--- config.mk ---
export PLATFORM = ihp-sg13g2
export DESIGN_NAME = lsu_r32i
export DESIGN_NICKNAME = d
export VERILOG_FILES = /design/src/rtl/lsu_r32i.sv
export SDC_FILE = /design/constraint.sdc
export NUM_CORES = 1
export LEC_CHECK = 0
export ABC_AREA = 1
export BUFFER_PORTS_ARGS = -buffer_cell sg13g2_buf_2
export CORE_ASPECT_RATIO = 1.25
export CORE_MARGIN = 20
export CORE_UTILIZATION = 38
export DETAILED_ROUTE_END_ITERATION = 12
export PLACE_DENSITY = 0.58
export SYNTH_ARGS = -nofsm -noshare
export SYNTH_HDL_FRONTEND = slang
export SYNTH_HIERARCHICAL = 1
export SYNTH_SLANG_ARGS = --single-unit
--- constraint.sdc ---
create_clock -name clock -period 1.8 [get_ports clock]
set_input_delay 0.09 -clock clock [delete_from_list [all_inputs] [get_ports clock]]
set_output_delay 0.09 -clock clock [all_outputs]
set_load 0.01 [all_outputs]
--- src/rtl/lsu_r32i.sv ---
// RV32I load/store unit between execute and the word-wide data RAM.
// Sub-word loads are extracted and extended; sub-word stores are read-modify-write.

module lsu_r32i #(
    parameter int dataW       = 32,
    parameter int RAMAddrSize = 30
) (
    input  logic                   clock,
    input  logic                   reset,
    input  logic                   MemReq,
    input  logic                   MemWrite,
    input  logic [2:0]             Funct3,
    input  logic [dataW-1:0]       Addr,
    input  logic [dataW-1:0]       StoreData,
    input  logic                   RAMBusy,
    input  logic [dataW-1:0]       RAMOut,
    output logic                   LsuStall,
    output logic [dataW-1:0]       LoadData,
    output logic                   MisalignFault,
    output logic [RAMAddrSize-1:0] RAMAddr,
    output logic [dataW-1:0]       RAMDataIn,
    output logic                   RAMWriteControl
);
    localparam int LANES = dataW / 8;

    localparam logic [2:0] IDLE = 3'd0;
    localparam logic [2:0] RD   = 3'd1;
    localparam logic [2:0] CAP  = 3'd2;
    localparam logic [2:0] WR   = 3'd3;
    localparam logic [2:0] DONE = 3'd4;

    // The word address lives in RAMAddr and SW data in RAMDataIn, so only the
    // fields still needed after leaving IDLE are held here.
    typedef struct packed {
        logic        write;
        logic [2:0]  funct3;
        logic [1:0]  byteOff;
        logic [15:0] storeLo;
    } lsuReqT;

    logic [2:0]             state, nextState;
    lsuReqT                 req;
    logic                   isWord, isHalf, illegal, misalign, reqBad, start;
    logic [dataW-1:0]       laneShift, loadExt, merged;
    logic [LANES-1:0][7:0]  ramLanes, mergedLanes;

    assign isWord   = (Funct3 == 3'b010);
    assign isHalf   = (Funct3[1:0] == 2'b01);
    assign illegal  = (Funct3 == 3'b011) || (Funct3[2:1] == 2'b11) ||
                      (MemWrite && (Funct3[2:1] == 2'b10));
    assign misalign = (isWord && (Addr[1:0] != 2'b00)) || (isHalf && Addr[0]);
    assign reqBad   = illegal || misalign;
    assign start    = MemReq && !RAMBusy;

    assign LsuStall        = MemReq && (state != DONE) && !reset;
    assign RAMWriteControl = (state == WR) && !RAMBusy && !reset;

    // Load path: shift the addressed lane down to bit 0, then extend.
    assign laneShift = RAMOut >> {req.byteOff, 3'b000};

    always_comb begin
        loadExt = laneShift;
        case (req.funct3)
            3'b000:  loadExt = {{(dataW-8){laneShift[7]}}, laneShift[7:0]};
            3'b001:  loadExt = {{(dataW-16){laneShift[15]}}, laneShift[15:0]};
            3'b100:  loadExt = {{(dataW-8){1'b0}}, laneShift[7:0]};
            3'b101:  loadExt = {{(dataW-16){1'b0}}, laneShift[15:0]};
            default: loadExt = laneShift;
        endcase
    end

    // Store merge: only SB/SH reach CAP as writes, so funct3[0] alone marks a half.
    assign ramLanes = RAMOut;
    generate
        for (genvar k = 0; k < LANES; k++) begin : gLane
            lsu_r32i_lane #(.LANE(k)) uLane (
                .byteOff   (req.byteOff),
                .isHalf    (req.funct3[0]),
                .storeByte (((k % 2) == 1 && req.funct3[0]) ? req.storeLo[15:8]
                                                            : req.storeLo[7:0]),
                .ramByte   (ramLanes[k]),
                .mergedByte(mergedLanes[k])
            );
        end
    endgenerate
    assign merged = mergedLanes;

    always_comb begin
        nextState = state;
        case (state)
            IDLE: if (start) begin
                if (reqBad)                  nextState = DONE;
                else if (MemWrite && isWord) nextState = WR;
                else                         nextState = RD;
            end
            RD:      if (!RAMBusy) nextState = CAP;
            CAP:     nextState = req.write ? WR : DONE;
            WR:      if (!RAMBusy) nextState = DONE;
            DONE:    nextState = IDLE;
            default: nextState = IDLE;
        endcase
    end

    always_ff @(posedge clock) begin
        if (reset) begin
            state         <= IDLE;
            req           <= '0;
            LoadData      <= '0;
            MisalignFault <= 1'b0;
            RAMAddr       <= '0;
            RAMDataIn     <= '0;
        end else begin
            state         <= nextState;
            MisalignFault <= 1'b0;
            case (state)
                IDLE: if (start) begin
                    req.write   <= MemWrite;
                    req.funct3  <= Funct3;
                    req.byteOff <= Addr[1:0];
                    req.storeLo <= StoreData[15:0];
                    if (reqBad) begin
                        MisalignFault <= 1'b1;
                        if (!MemWrite) LoadData <= '0;
                    end else begin
                        RAMAddr <= Addr[RAMAddrSize+1:2];
                        if (MemWrite && isWord) RAMDataIn <= StoreData;
                    end
                end
                CAP: begin
                    if (req.write) RAMDataIn <= merged;
                    else           LoadData  <= loadExt;
                end
                default: ;
            endcase
        end
    end
endmodule

// One byte lane of the store merge: takes the store byte when the access covers this lane.
module lsu_r32i_lane #(
    parameter int LANE = 0
) (
    input  logic [1:0] byteOff,
    input  logic       isHalf,
    input  logic [7:0] storeByte,
    input  logic [7:0] ramByte,
    output logic [7:0] mergedByte
);
    localparam logic [1:0] IDX = 2'(LANE);

    logic sel;
    assign sel        = isHalf ? (byteOff[1] == IDX[1]) : (byteOff == IDX);
    assign mergedByte = sel ? storeByte : ramByte;
endmodule

==> results.rst, run 1 <==
.. list-table::
   :header-rows: 1

   * - Metric
     - Value
   * - Outcome
     - finished, violations left
   * - Violated checks
     - max-fanout violations
   * - Detail-routed net length per standard cell
     - 24.3 um
   * - Power density over cell area
     - ~600 mW/mm^2
   * - Origin of the critical flop-to-flop path
     - state[2]$_SDFFE_PP0P_
   * - Unrepaired setup endpoints after global routing
     - no
   * - Router iterations before antenna repair
     - 4
   * - Most common cell after layout, fill and taps aside
     - buf_2
   * - Synth cell types
     - 27
   * - Startpoint kind of the worst setup timing path
     - flip-flop
   * - Port Buffer Count
     - 200
   * - Routed via count divided by cell count
     - 5.23
   * - Top Layer Used
     - Metal4
   * - Die Ht
     - between 200 and 300 um
   * - Final non-filler cell area
     - 0.0184 mm^2
   * - Number of routed nets with antenna violations
     - 0
   * - Setup bufs post-CTS
     - 0
   * - Type of the most critical hold path
     - primary input to flip-flop
   * - Number of instances in the synthesized netlist
     - 973
   * - Total setup violations reported at the end of the flow
     - 0
   * - Data required, critical path
     - ~2.0 ns
   * - Sequential element share of the synthesized area
     - 0.437
   * - Max-slew headroom at the worst pin
     - 0.871
   * - Final count of pins violating max slew
     - 0
   * - Num tapcells
     - 0
   * - Number of primary I/O pins
     - approximately 200
   * - Vias in the first global route
     - 7980
   * - Fill count
     - roughly 2000
   * - Nature of the critical path endpoint
     - flip-flop
   * - Skew-Pair Late Insertion Delay
     - ~0.37 ns
   * - Largest driver fanout on the critical path
     - 8
   * - Initial Util
     - 0.392
   * - R2r setup slk
     - 0.35 ns
   * - Die footprint
     - approximately 0.052 mm^2
   * - Level count of the clock H-tree
     - 5
   * - Dominant combinational cell family by area after synthesis
     - simple AND/OR/NAND/NOR gates
   * - Cell types occupying the most area after synthesis
     - dfrbpq_1 44%, nand2_1 9.8%, a21oi_1 9.4%
   * - RR Endpoint
     - RAMAddr[3]$_SDFFE_PP0P_
   * - Post-CTS sizing
     - 0
   * - Most area-hungry cell type in the Yosys netlist
     - dfrbpq_1
   * - Avg Cell Area, Syn
     - 13.8 um^2
   * - Peak clock frequency supported by timing
     - 691 MHz
   * - Nets
     - 1545
   * - Fraction of final layout cells with drive strength greater than 1
     - 0.218
   * - Synth-to-layout area growth
     - 37.0%
   * - CTS hold repair buffers
     - 54
   * - Final number of hold-violating endpoints
     - 0
   * - Hold_ws
     - 0.0291 ns
   * - Number of clock buffers inserted by TritonCTS
     - 49
   * - Final weighted congestion in routability-driven placement
     - 0.560
   * - Transition at the pin with the smallest max-transition slack
     - approximately 0.32 ns
   * - Synth warnings
     - 7
   * - Placement Setup Slack
     - 0.374 ns
   * - Final worst setup slack
     - approximately 0.35 ns
   * - Data arrival time at the worst-slack endpoint
     - 1.69 ns
   * - Simple-gate share of the synthesized area
     - 0.264
   * - Maximum number of pins on one net before global-route repair
     - 17
   * - DRC errors left
     - 0
   * - Finished Core Util
     - 0.538
   * - Capture point of the worst path
     - RAMAddr[3]$_SDFFE_PP0P_
   * - Total negative setup slack
     - 0 ns
   * - Number of flip-flops and latches in the synthesized netlist
     - 120
   * - Number of core rows
     - 54
   * - Cells on worst reg2reg path
     - 9
   * - Post-detailed-routing wire length
     - about 35000 um
   * - Highest-count cells in the layout ignoring fill and taps
     - 210 x buf_2, 182 x nand2_1, 139 x a21oi_1
   * - Master cell of the clock root buffer
     - buf_8
   * - Core region area
     - about 0.034 mm^2
   * - HPWL after DPL
     - 28500 um
   * - Total leakage power
     - ~1100 nW
   * - Area after detailed placement
     - 0.0160 mm^2
   * - Post-synthesis mux area share
     - 0.00270
   * - Aggregate global routing overflow
     - 0
   * - Crit share post-route
     - 0.804
   * - Xor/xnor share of the synthesized area
     - 0
   * - TritonCTS clock tree
     - built
   * - Metal2 WL
     - ~18000 um
   * - Number of standard cells in the layout, taps in and fillers out
     - 1447
   * - Width of the chip
     - 208 um
   * - Overall Power
     - 11.4 mW
   * - Metal4 wirelength from detailed routing
     - 1120 um
   * - Min Clock Period, post-route
     - 1.45 ns
   * - Synthesized area
     - 0.0135 mm^2
   * - Pins over their fanout limit
     - 1
   * - Compound-gate portion of the synthesized area
     - 0.182
   * - Maximum vdd drop
     - 9660 uV
   * - Global-route wire length before repair
     - 53300 um
   * - Overall via count from detail_route
     - 7572
   * - Sinks on Clock Net
     - 120
   * - Initial antenna violation count
     - 0
   * - Ant diodes
     - 0
   * - Max-capacitance violation count
     - 0
   * - Total GRT Usage
     - 0.0910
   * - Clock tree skew after final layout
     - 0.00640 ns
   * - Total placed cells including tap cells
     - 1336
   * - Clock slew seen by the registers of the worst setup and hold paths
     - about 0.02 ns
   * - Top cell type's share of synthesized area
     - 0.437
   * - Worst setup path startpoint
     - state[2]$_SDFFE_PP0P_
   * - WS Path Type
     - flip-flop to flip-flop
   * - Number of violations reported at the end of detailed-routing iteration 0
     - 407
   * - Metal3 wire length
     - about 16000 um
   * - Maximum buffer depth of the clock tree
     - 3
## routing by layer
| metal | up-vias | GRT usage |
|---|---|---|
| Metal1 | 4094 | - |
| Metal2 | 3351 | 0.225 |
| Metal5 | - | 0 |
| Metal3 | 127 | 0.145 |
| Metal4 | 0 | 0.00195 |
## report_power, final
| group | internal [mW] | switching (mW) |
|---|---|---|
| clock | 2.64 | 1.07 |
| combinational | 1.22 | 1.91 |
| sequential | 4.34 | 0.193 |
| total | 8.21 | 3.17 |
## critical path, cell delays in order, from the launching register on
cell and delay [ns]:
dfrbpq_1 0.20, nor2_2 0.11, inv_2 0.05, nor2_2 0.11, nand2_2 0.15, nor2_2 0.21, buf_2 0.18, buf_2 0.15
o21ai_1 0.09, a21oi_2 0.06
## sequential cells by signal (all words and copies together), names as in the netlist
name and flops:
LoadData 32, RAMDataIn 32, RAMAddr 30, req 22, state 3, MisalignFault 1
## synth_stat cells
master and n:
nand2_1 182, a21oi_1 139, dfrbpq_1 120, inv_1 84, o21ai_1 82, nand3_1 77, nor2_1 65, nor2b_1 50
a21oi_2 30, nor3_1 27, buf_2 22, buf_1 19, nand2b_1 15, buf_4 13, buf_8 13, nand2_2 9
nor2_2 6, buf_16 4, inv_2 4, inv_4 3, mux2_1 2, nor2b_2 2, a22oi_1 1, nand3b_1 1
nand4_1 1, or2_1 1, tiehi 1
## area by class of cell
| type | count | area, um^2 | share of cell area |
|---|---|---|---|
| Timing Repair Buffer | 369 | 3580 | 0.194 |
| Sequential cell | 120 | 5880 | 0.319 |
| Clock buffer | 49 | 1500 | 0.0816 |
| Tie cell | 120 | 871 | 0.0472 |
| Clock inverter | 8 | 43.5 | 0.00236 |
| Multi-Input combinational cell | 690 | 6030 | 0.327 |
| Inverter | 91 | 519 | 0.0282 |
## cells by family after synthesis
group,after synthesis
AOI/OAI and AO/OA,252
muxes,2
other,1
DFF,120
and+or+nand+nor,436
buffers and inverters,162
## worst min-delay path by stage
| stage | start | to | slack, ns | cells after the start |
|---|---|---|---|---|
| floorplan | Addr[2] | RAMAddr[0]$_SDFFE_PP0P_ | 0.20 | 2 |
| global placement | Addr[31] | RAMAddr[29]$_SDFFE_PP0P_ | 0.26 | 3 |
| detailed placement | Addr[3] | RAMAddr[1]$_SDFFE_PP0P_ | 0.26 | 3 |
| CTS | StoreData[29] | RAMDataIn[29]$_SDFFE_PP0P_ | 0.007 | 5 |
| global route | StoreData[23] | RAMDataIn[23]$_SDFFE_PP0P_ | 0.005 | 5 |
| finish | StoreData[21] | RAMDataIn[21]$_SDFFE_PP0P_ | 0.03 | 5 |
Note: power is estimated with default switching activity, not from simulation.
==> inputs of run 2 (changes only) <==
==> constraint.sdc (replaced) <==
create_clock -name clock -period 1.35 [get_ports clock]
set_input_delay 0.0675 -clock clock [delete_from_list [all_inputs] [get_ports clock]]
set_output_delay 0.0675 -clock clock [all_outputs]
set_load 0.01 [all_outputs]
==> results.rst, run 2 (same netlist as run 1, synthesis figures left out) <==
.. list-table::
   :header-rows: 1

   * - Metric
     - Value
   * - Global-route wire length before repair
     - 53800 um (+1.0%)
   * - Final worst setup slack
     - 0.0783 ns (-0.274 ns)
   * - Maximum number of pins on one net before global-route repair
     - 17 (unchanged)
   * - Data arrival time at the worst-slack endpoint
     - 1.51 ns (-0.18 ns)
   * - Worst setup path startpoint
     - Funct3[0]
   * - RR Endpoint
     - RAMDataIn[17]$_SDFFE_PP0P_
   * - Total placed cells including tap cells
     - 1357 (+1.6%)
   * - Routed via count divided by cell count
     - 5.20 (-0.72%)
   * - Number of routed nets with antenna violations
     - 0 (unchanged)
   * - Min Clock Period, post-route
     - 1.27 ns
   * - Skew-Pair Late Insertion Delay
     - 0.37 ns (about the same)
   * - Final weighted congestion in routability-driven placement
     - 0.562 (+0.29%)
   * - Sinks on Clock Net
     - 120 (unchanged)
   * - Aggregate global routing overflow
     - 0 (unchanged)
   * - Startpoint kind of the worst setup timing path
     - primary input
   * - Total negative setup slack
     - 0 ns (unchanged)
   * - Largest registers
     - LoadData (32), RAMDataIn (32), RAMAddr (30)
   * - Final number of hold-violating endpoints
     - 0 (unchanged)
   * - Width of the chip
     - 208 um (unchanged)
   * - Core region area
     - 0.0343 mm^2 (unchanged)
   * - Total area of sequential cells
     - 0.00589 mm^2 (+0.15%)
   * - Data required, critical path
     - 1.59 ns (-0.45 ns)
   * - Cells on worst reg2reg path
     - 11 (+2)
   * - Crit share post-route
     - 0.942
   * - Total setup violations reported at the end of the flow
     - 0 (unchanged)
   * - Most common cell after layout, fill and taps aside
     - buf_2
   * - Violated checks
     - max-fanout violations
   * - R2r setup slk
     - 0.10 ns (-0.25 ns)
   * - TritonCTS clock tree
     - built
   * - Nets
     - 1583 (+2.5%)
   * - Overall Power
     - 15.8 mW (+39%)
   * - Number of core rows
     - 54 (unchanged)
   * - Transition at the pin with the smallest max-transition slack
     - 0.354 ns (+0.0292 ns)
   * - Overall via count from detail_route
     - 7715 (+1.9%)
   * - Finished Core Util
     - 0.557 (+0.0199)
   * - Number of clock buffers inserted by TritonCTS
     - 49 (unchanged)
   * - Stage delay of the slowest cell on the critical path
     - 0.36 ns (+0.15 ns)
   * - Largest driver fanout on the critical path
     - 8 (unchanged)
   * - Final non-filler cell area
     - 0.0191 mm^2 (+3.7%)
   * - Crit path cell chain
     - dlygate4sd3_1, buf_2, inv_1, nand2_1, o21ai_1, nand2_2, buf_1, nor2_2, buf_1, o21ai_1, a21oi_2
   * - Total leakage power
     - 1070 nW (-2.9%)
   * - Master cell of the clock root buffer
     - buf_8
   * - Die Ht
     - 250 um (unchanged)
   * - Type of the most critical hold path
     - primary input to flip-flop
   * - Router iterations before antenna repair
     - 5 (+1)
   * - WS Path Type
     - primary input to flip-flop
   * - Initial Util
     - 0.392 (unchanged)
   * - Power density over cell area
     - 825 mW/mm^2 (+34%)
   * - Post-detailed-routing wire length
     - 35800 um (+2.1%)
   * - Number of standard cells in the layout, taps in and fillers out
     - 1485 (+2.6%)
   * - Clock tree skew after final layout
     - 0.00520 ns (-0.00120 ns)
   * - Clock slew seen by the registers of the worst setup and hold paths
     - 0.02 ns (about the same)
   * - Maximum vdd drop
     - 13000 uV (+35%)
   * - Vias in the first global route
     - 8127 (+1.8%)
   * - Origin of the critical flop-to-flop path
     - state[0]$_SDFFE_PP0P_
   * - Maximum buffer depth of the clock tree
     - 3 (unchanged)
   * - Final count of pins violating max slew
     - 0 (unchanged)
   * - Fraction of final layout cells with drive strength greater than 1
     - 0.240 (+0.0220)
   * - Peak clock frequency supported by timing
     - 786 MHz
   * - Nature of the critical path endpoint
     - flip-flop
   * - Num tapcells
     - 0 (unchanged)
   * - Number of primary I/O pins
     - 201 (unchanged)
   * - Port Buffer Count
     - 200 (unchanged)
   * - HPWL after DPL
     - 28700 um (+1.0%)
   * - Pins over their fanout limit
     - 1 (unchanged)
   * - Level count of the clock H-tree
     - 5 (unchanged)
   * - Area occupied by multi-input gates
     - 0.00606 mm^2 (+0.36%)
   * - Die footprint
     - 0.0522 mm^2 (unchanged)
   * - Synth-to-layout area growth
     - 42.1%
   * - Max-slew headroom at the worst pin
     - 0.859 (-0.0116)
   * - Library cell contributing the largest single delay on the critical path
     - dlygate4sd3_1
   * - Fill count
     - 2018 (-0.69%)
   * - Max-capacitance violation count
     - 0 (unchanged)
   * - Highest-count cells in the layout ignoring fill and taps
     - 218 x buf_2, 181 x nand2_1, 139 x a21oi_1
   * - Outcome
     - finished, violations left
   * - Initial antenna violation count
     - 0 (unchanged)
   * - Ant diodes
     - 0 (unchanged)
   * - Area after detailed placement
     - 0.0164 mm^2 (+2.5%)
   * - Hold_ws
     - 0.0186 ns (-0.0104 ns)
   * - Total GRT Usage
     - 0.0919 (+0.000979)
   * - Capture point of the worst path
     - RAMAddr[4]$_SDFFE_PP0P_
   * - Detail-routed net length per standard cell
     - 24.1 um (-0.55%)
   * - Placement Setup Slack
     - -0.0506 ns (-0.425 ns)
   * - DRC errors left
     - 0 (unchanged)
   * - Number of violations reported at the end of detailed-routing iteration 0
     - 357 (-12%)
run 2: timing repair:
action / 4_1_cts / 5_1_grt
setup buffers: 2 / 7
setup endpoints to repair: 9 / 76
hold buffers: 62 / 0
hold endpoints to repair: 64 / 0
resized for setup: 1 / 21
pin swaps: 1 / 7
run 2: critical path: cells and delay by family:
family	cells	cell delay, ns
buffers and inverters	5	0.84
AO/OA/AOI/OAI	3	0.32
AND/OR/NAND/NOR	3	0.29
run 2: worst min path at each step:
| stage | from | end | depth (start not counted) |
|---|---|---|---|
| floorplan | Addr[2] | RAMAddr[0]$_SDFFE_PP0P_ | 2 |
| global placement | reset | state[0]$_SDFFE_PP0P_ | 2 |
| detailed placement | Addr[23] | RAMAddr[21]$_SDFFE_PP0P_ | 3 |
| CTS | StoreData[20] | RAMDataIn[20]$_SDFFE_PP0P_ | 5 |
| global route | StoreData[20] | RAMDataIn[20]$_SDFFE_PP0P_ | 5 |
| finish | StoreData[20] | RAMDataIn[20]$_SDFFE_PP0P_ | 5 |
run 2: metal layers:
metal	track usage	wire length [um]	vias up	part of all wire
Metal3	0.148	16100	112	0.45
Metal5	0	0	-	0
Metal4	0.00221	1000	0	0.028
Metal2	0.226	18700	3427	0.52
Metal1	-	-	4176	-
run 2: area by class of cell:
type                            instances  share of cell area
Clock inverter                          8             0.00228
Clock buffer                           49              0.0787
Tie cell                              120              0.0456
Timing Repair Buffer                  407               0.221
Multi-Input combinational cell        690               0.317
Sequential cell                       120               0.308
Inverter                               91              0.0271
run 2: where the power goes:
part           switching, mW  internal, mW
clock                   1.42          3.52
sequential             0.271          5.80
combinational           2.68          2.07
==> inputs of run 3 (changes only) <==
--- a/config.mk
+++ b/config.mk
@@ -7,10 +7,12 @@
 export LEC_CHECK = 0
 export ABC_AREA = 1
 export BUFFER_PORTS_ARGS = -buffer_cell sg13g2_buf_2
+export CAP_MARGIN = 10
 export CORE_ASPECT_RATIO = 1.25
 export CORE_MARGIN = 20
 export CORE_UTILIZATION = 38
 export DETAILED_ROUTE_END_ITERATION = 12
+export HOLD_SLACK_MARGIN = 0.06
 export PLACE_DENSITY = 0.58
 export SYNTH_ARGS = -nofsm -noshare
 export SYNTH_HDL_FRONTEND = slang
==> results.rst, run 3 (same netlist as run 1, synthesis figures left out) <==
.. list-table::
   :header-rows: 1

   * - Metric
     - Value
   * - Maximum buffer depth of the clock tree
     - 3 (unchanged)
   * - Number of clock buffers inserted by TritonCTS
     - 49 (unchanged)
   * - DRC errors left
     - 0 (unchanged)
   * - Overall via count from detail_route
     - 7787 (+0.93%)
   * - Global Route Metal2 Usage
     - 0.228 (+0.00178)
   * - Nets
     - 1592 (+0.57%)
   * - Number of primary I/O pins
     - 201 (unchanged)
   * - Post-detailed-routing wire length
     - 36000 um (+0.38%)
   * - Transition at the pin with the smallest max-transition slack
     - 0.353 ns (-0.000735 ns)
   * - Source of the worst hold timing path
     - RAMOut[13]
   * - Fraction of final layout cells with drive strength greater than 1
     - 0.238 (-0.00144)
   * - WS Path Type
     - primary input to flip-flop
   * - Total setup violations reported at the end of the flow
     - 0 (unchanged)
   * - Initial Util
     - 0.392 (unchanged)
   * - Final count of pins violating max slew
     - 0 (unchanged)
   * - Global-route wire length before repair
     - 54100 um (+0.57%)
   * - Core region area
     - 0.0343 mm^2 (unchanged)
   * - Outcome
     - finished, violations left
   * - Width of the chip
     - 208 um (unchanged)
   * - Total GRT Usage
     - 0.0924 (+0.000452)
   * - Global routing's busiest layer
     - Metal2
   * - Detail-routed net length per standard cell
     - 24.1 um (-0.22%)
   * - Origin of the critical flop-to-flop path
     - state[0]$_SDFFE_PP0P_
   * - Type of the most critical hold path
     - primary input to flip-flop
   * - Startpoint kind of the worst setup timing path
     - primary input
   * - Placement Setup Slack
     - -0.0506 ns (unchanged)
   * - Final number of hold-violating endpoints
     - 0 (unchanged)
   * - Maximum number of pins on one net before global-route repair
     - 17 (unchanged)
   * - Highest-count cells in the layout ignoring fill and taps
     - 218 x buf_2, 181 x nand2_1, 139 x a21oi_1
   * - Port Buffer Count
     - 200 (unchanged)
   * - Data required, critical path
     - 1.59 ns (about the same)
   * - TritonCTS clock tree
     - built
   * - Aggregate global routing overflow
     - 0 (unchanged)
   * - Crit share post-route
     - 0.941 (-0.00101)
   * - Final worst setup slack
     - 0.0796 ns (+0.00137 ns)
   * - Max-capacitance violation count
     - 0 (unchanged)
   * - Vias in the first global route
     - 8159 (+0.39%)
   * - Router iterations before antenna repair
     - 4 (-1)
   * - Clock slew seen by the registers of the worst setup and hold paths
     - 0.02 ns (about the same)
   * - Min Clock Period, post-route
     - 1.27 ns (-0.00137 ns)
   * - Data arrival time at the worst-slack endpoint
     - 1.51 ns (about the same)
   * - Synth-to-layout area growth
     - 43.2%
   * - Largest registers
     - LoadData (32), RAMDataIn (32), RAMAddr (30)
   * - Worst hold stages
     - 5 (unchanged)
   * - Overall Power
     - 15.8 mW (+0.12%)
   * - Routed via count divided by cell count
     - 5.21 (+0.33%)
   * - Level count of the clock H-tree
     - 5 (unchanged)
   * - Number of core rows
     - 54 (unchanged)
   * - Skew-Pair Late Insertion Delay
     - 0.37 ns (about the same)
   * - Worst setup path startpoint
     - Funct3[0]
   * - Sinks on Clock Net
     - 120 (unchanged)
   * - Peak clock frequency supported by timing
     - 787 MHz (+0.11%)
   * - Master cell of the clock root buffer
     - buf_8
   * - Ant diodes
     - 0 (unchanged)
   * - Cells on worst reg2reg path
     - 11 (unchanged)
   * - Largest driver fanout on the critical path
     - 8 (unchanged)
   * - Power density over cell area
     - 819 mW/mm^2 (-0.64%)
   * - HPWL after DPL
     - 28700 um (unchanged)
   * - Num tapcells
     - 0 (unchanged)
   * - Maximum vdd drop
     - 13000 uV (about the same)
   * - Nature of the critical path endpoint
     - flip-flop
   * - Number of routed nets with antenna violations
     - 0 (unchanged)
   * - GR Layer Usage Metal4
     - 0.00221 (unchanged)
   * - Total leakage power
     - 1060 nW (-0.48%)
   * - Max-slew headroom at the worst pin
     - 0.859 (about the same)
   * - Die Ht
     - 250 um (unchanged)
   * - Metal3 routing resource usage after global routing
     - 0.148 (+0.000201)
   * - Initial antenna violation count
     - 0 (unchanged)
   * - Pins over their fanout limit
     - 1 (unchanged)
   * - Clock tree skew after final layout
     - 0.00645 ns (+0.00125 ns)
   * - Die footprint
     - 0.0522 mm^2 (unchanged)
   * - Number of violations reported at the end of detailed-routing iteration 0
     - 361 (+1.1%)
   * - Final weighted congestion in routability-driven placement
     - 0.562 (unchanged)
   * - Most common cell after layout, fill and taps aside
     - buf_2
   * - Violated checks
     - max-fanout violations
-- run 3: cell count changes in the layout (fill, tap and decap cells not counted), sizes merged --
cell	previous run	this run
dlygate4sd3	62	71
-- run 3: cell type report --
cell class | count | area, um^2
clock inverters | 8 | 43.5
flip-flops and latches | 120 | 5890
multi-input cells | 690 | 6060
inverters | 91 | 519
clock buffers | 49 | 1500
repair buffers | 416 | 4380
fillers | 2003 | 15000
tie cells | 120 | 871
-- run 3: where the power goes --
group          switching [mW]  internal (mW)
registers               0.273           5.80
logic                    2.68           2.09
clock network            1.42           3.52
total                    4.37           11.4
-- run 3: worst paths after layout --
path         slack (ns)                          to
max                0.08     RAMAddr[4]$_SDFFE_PP0P_
min reg2reg        0.28   RAMDataIn[5]$_SDFFE_PP0P_
max reg2reg        0.11  RAMDataIn[17]$_SDFFE_PP0P_
min                0.08    LoadData[5]$_SDFFE_PP0P_
-- run 3: what timing repair did --
| action | 4_1_cts | 5_1_grt |
|---|---|---|
| endpoints found under the hold margin | 90 | 0 |
| setup buffers | 2 | 7 |
| endpoints found under the setup margin | 9 | 76 |
| pin swaps | 1 | 7 |
| gates resized for setup | 1 | 21 |
| hold buffers | 71 | 0 |
-- run 3: worst max-delay path, stage by stage --
cell	delay, ns
dlygate4sd3_1	0.36
buf_2	0.09
inv_1	0.06
nand2_1	0.06
o21ai_1	0.14
nand2_2	0.10
buf_1	0.10
nor2_2	0.13
buf_1	0.23
o21ai_1	0.11
a21oi_2	0.07
-- run 3: per-layer routing --
metal   part of all wire  wire (um)  up-vias
Metal5                 0          0        -
Metal4             0.026        928        0
Metal3              0.45      16100      112
Metal2              0.53      18900     3479
Metal1                 -          -     4196
-- run 3: through the flow --
stage	setup TNS, ns	instance area [um^2]	std cells	util	hold slack, ns
floorplan	0	14300	1092	-	0.173
global placement	0	16400	1356	0.478	0.232
detailed placement	-0.215	16400	1357	0.479	0.240
CTS	0	19100	1487	0.558	0.0651
global route	-0.0302	19300	1494	0.562	0.0776
finish	0	19300	1494	0.562	0.0787
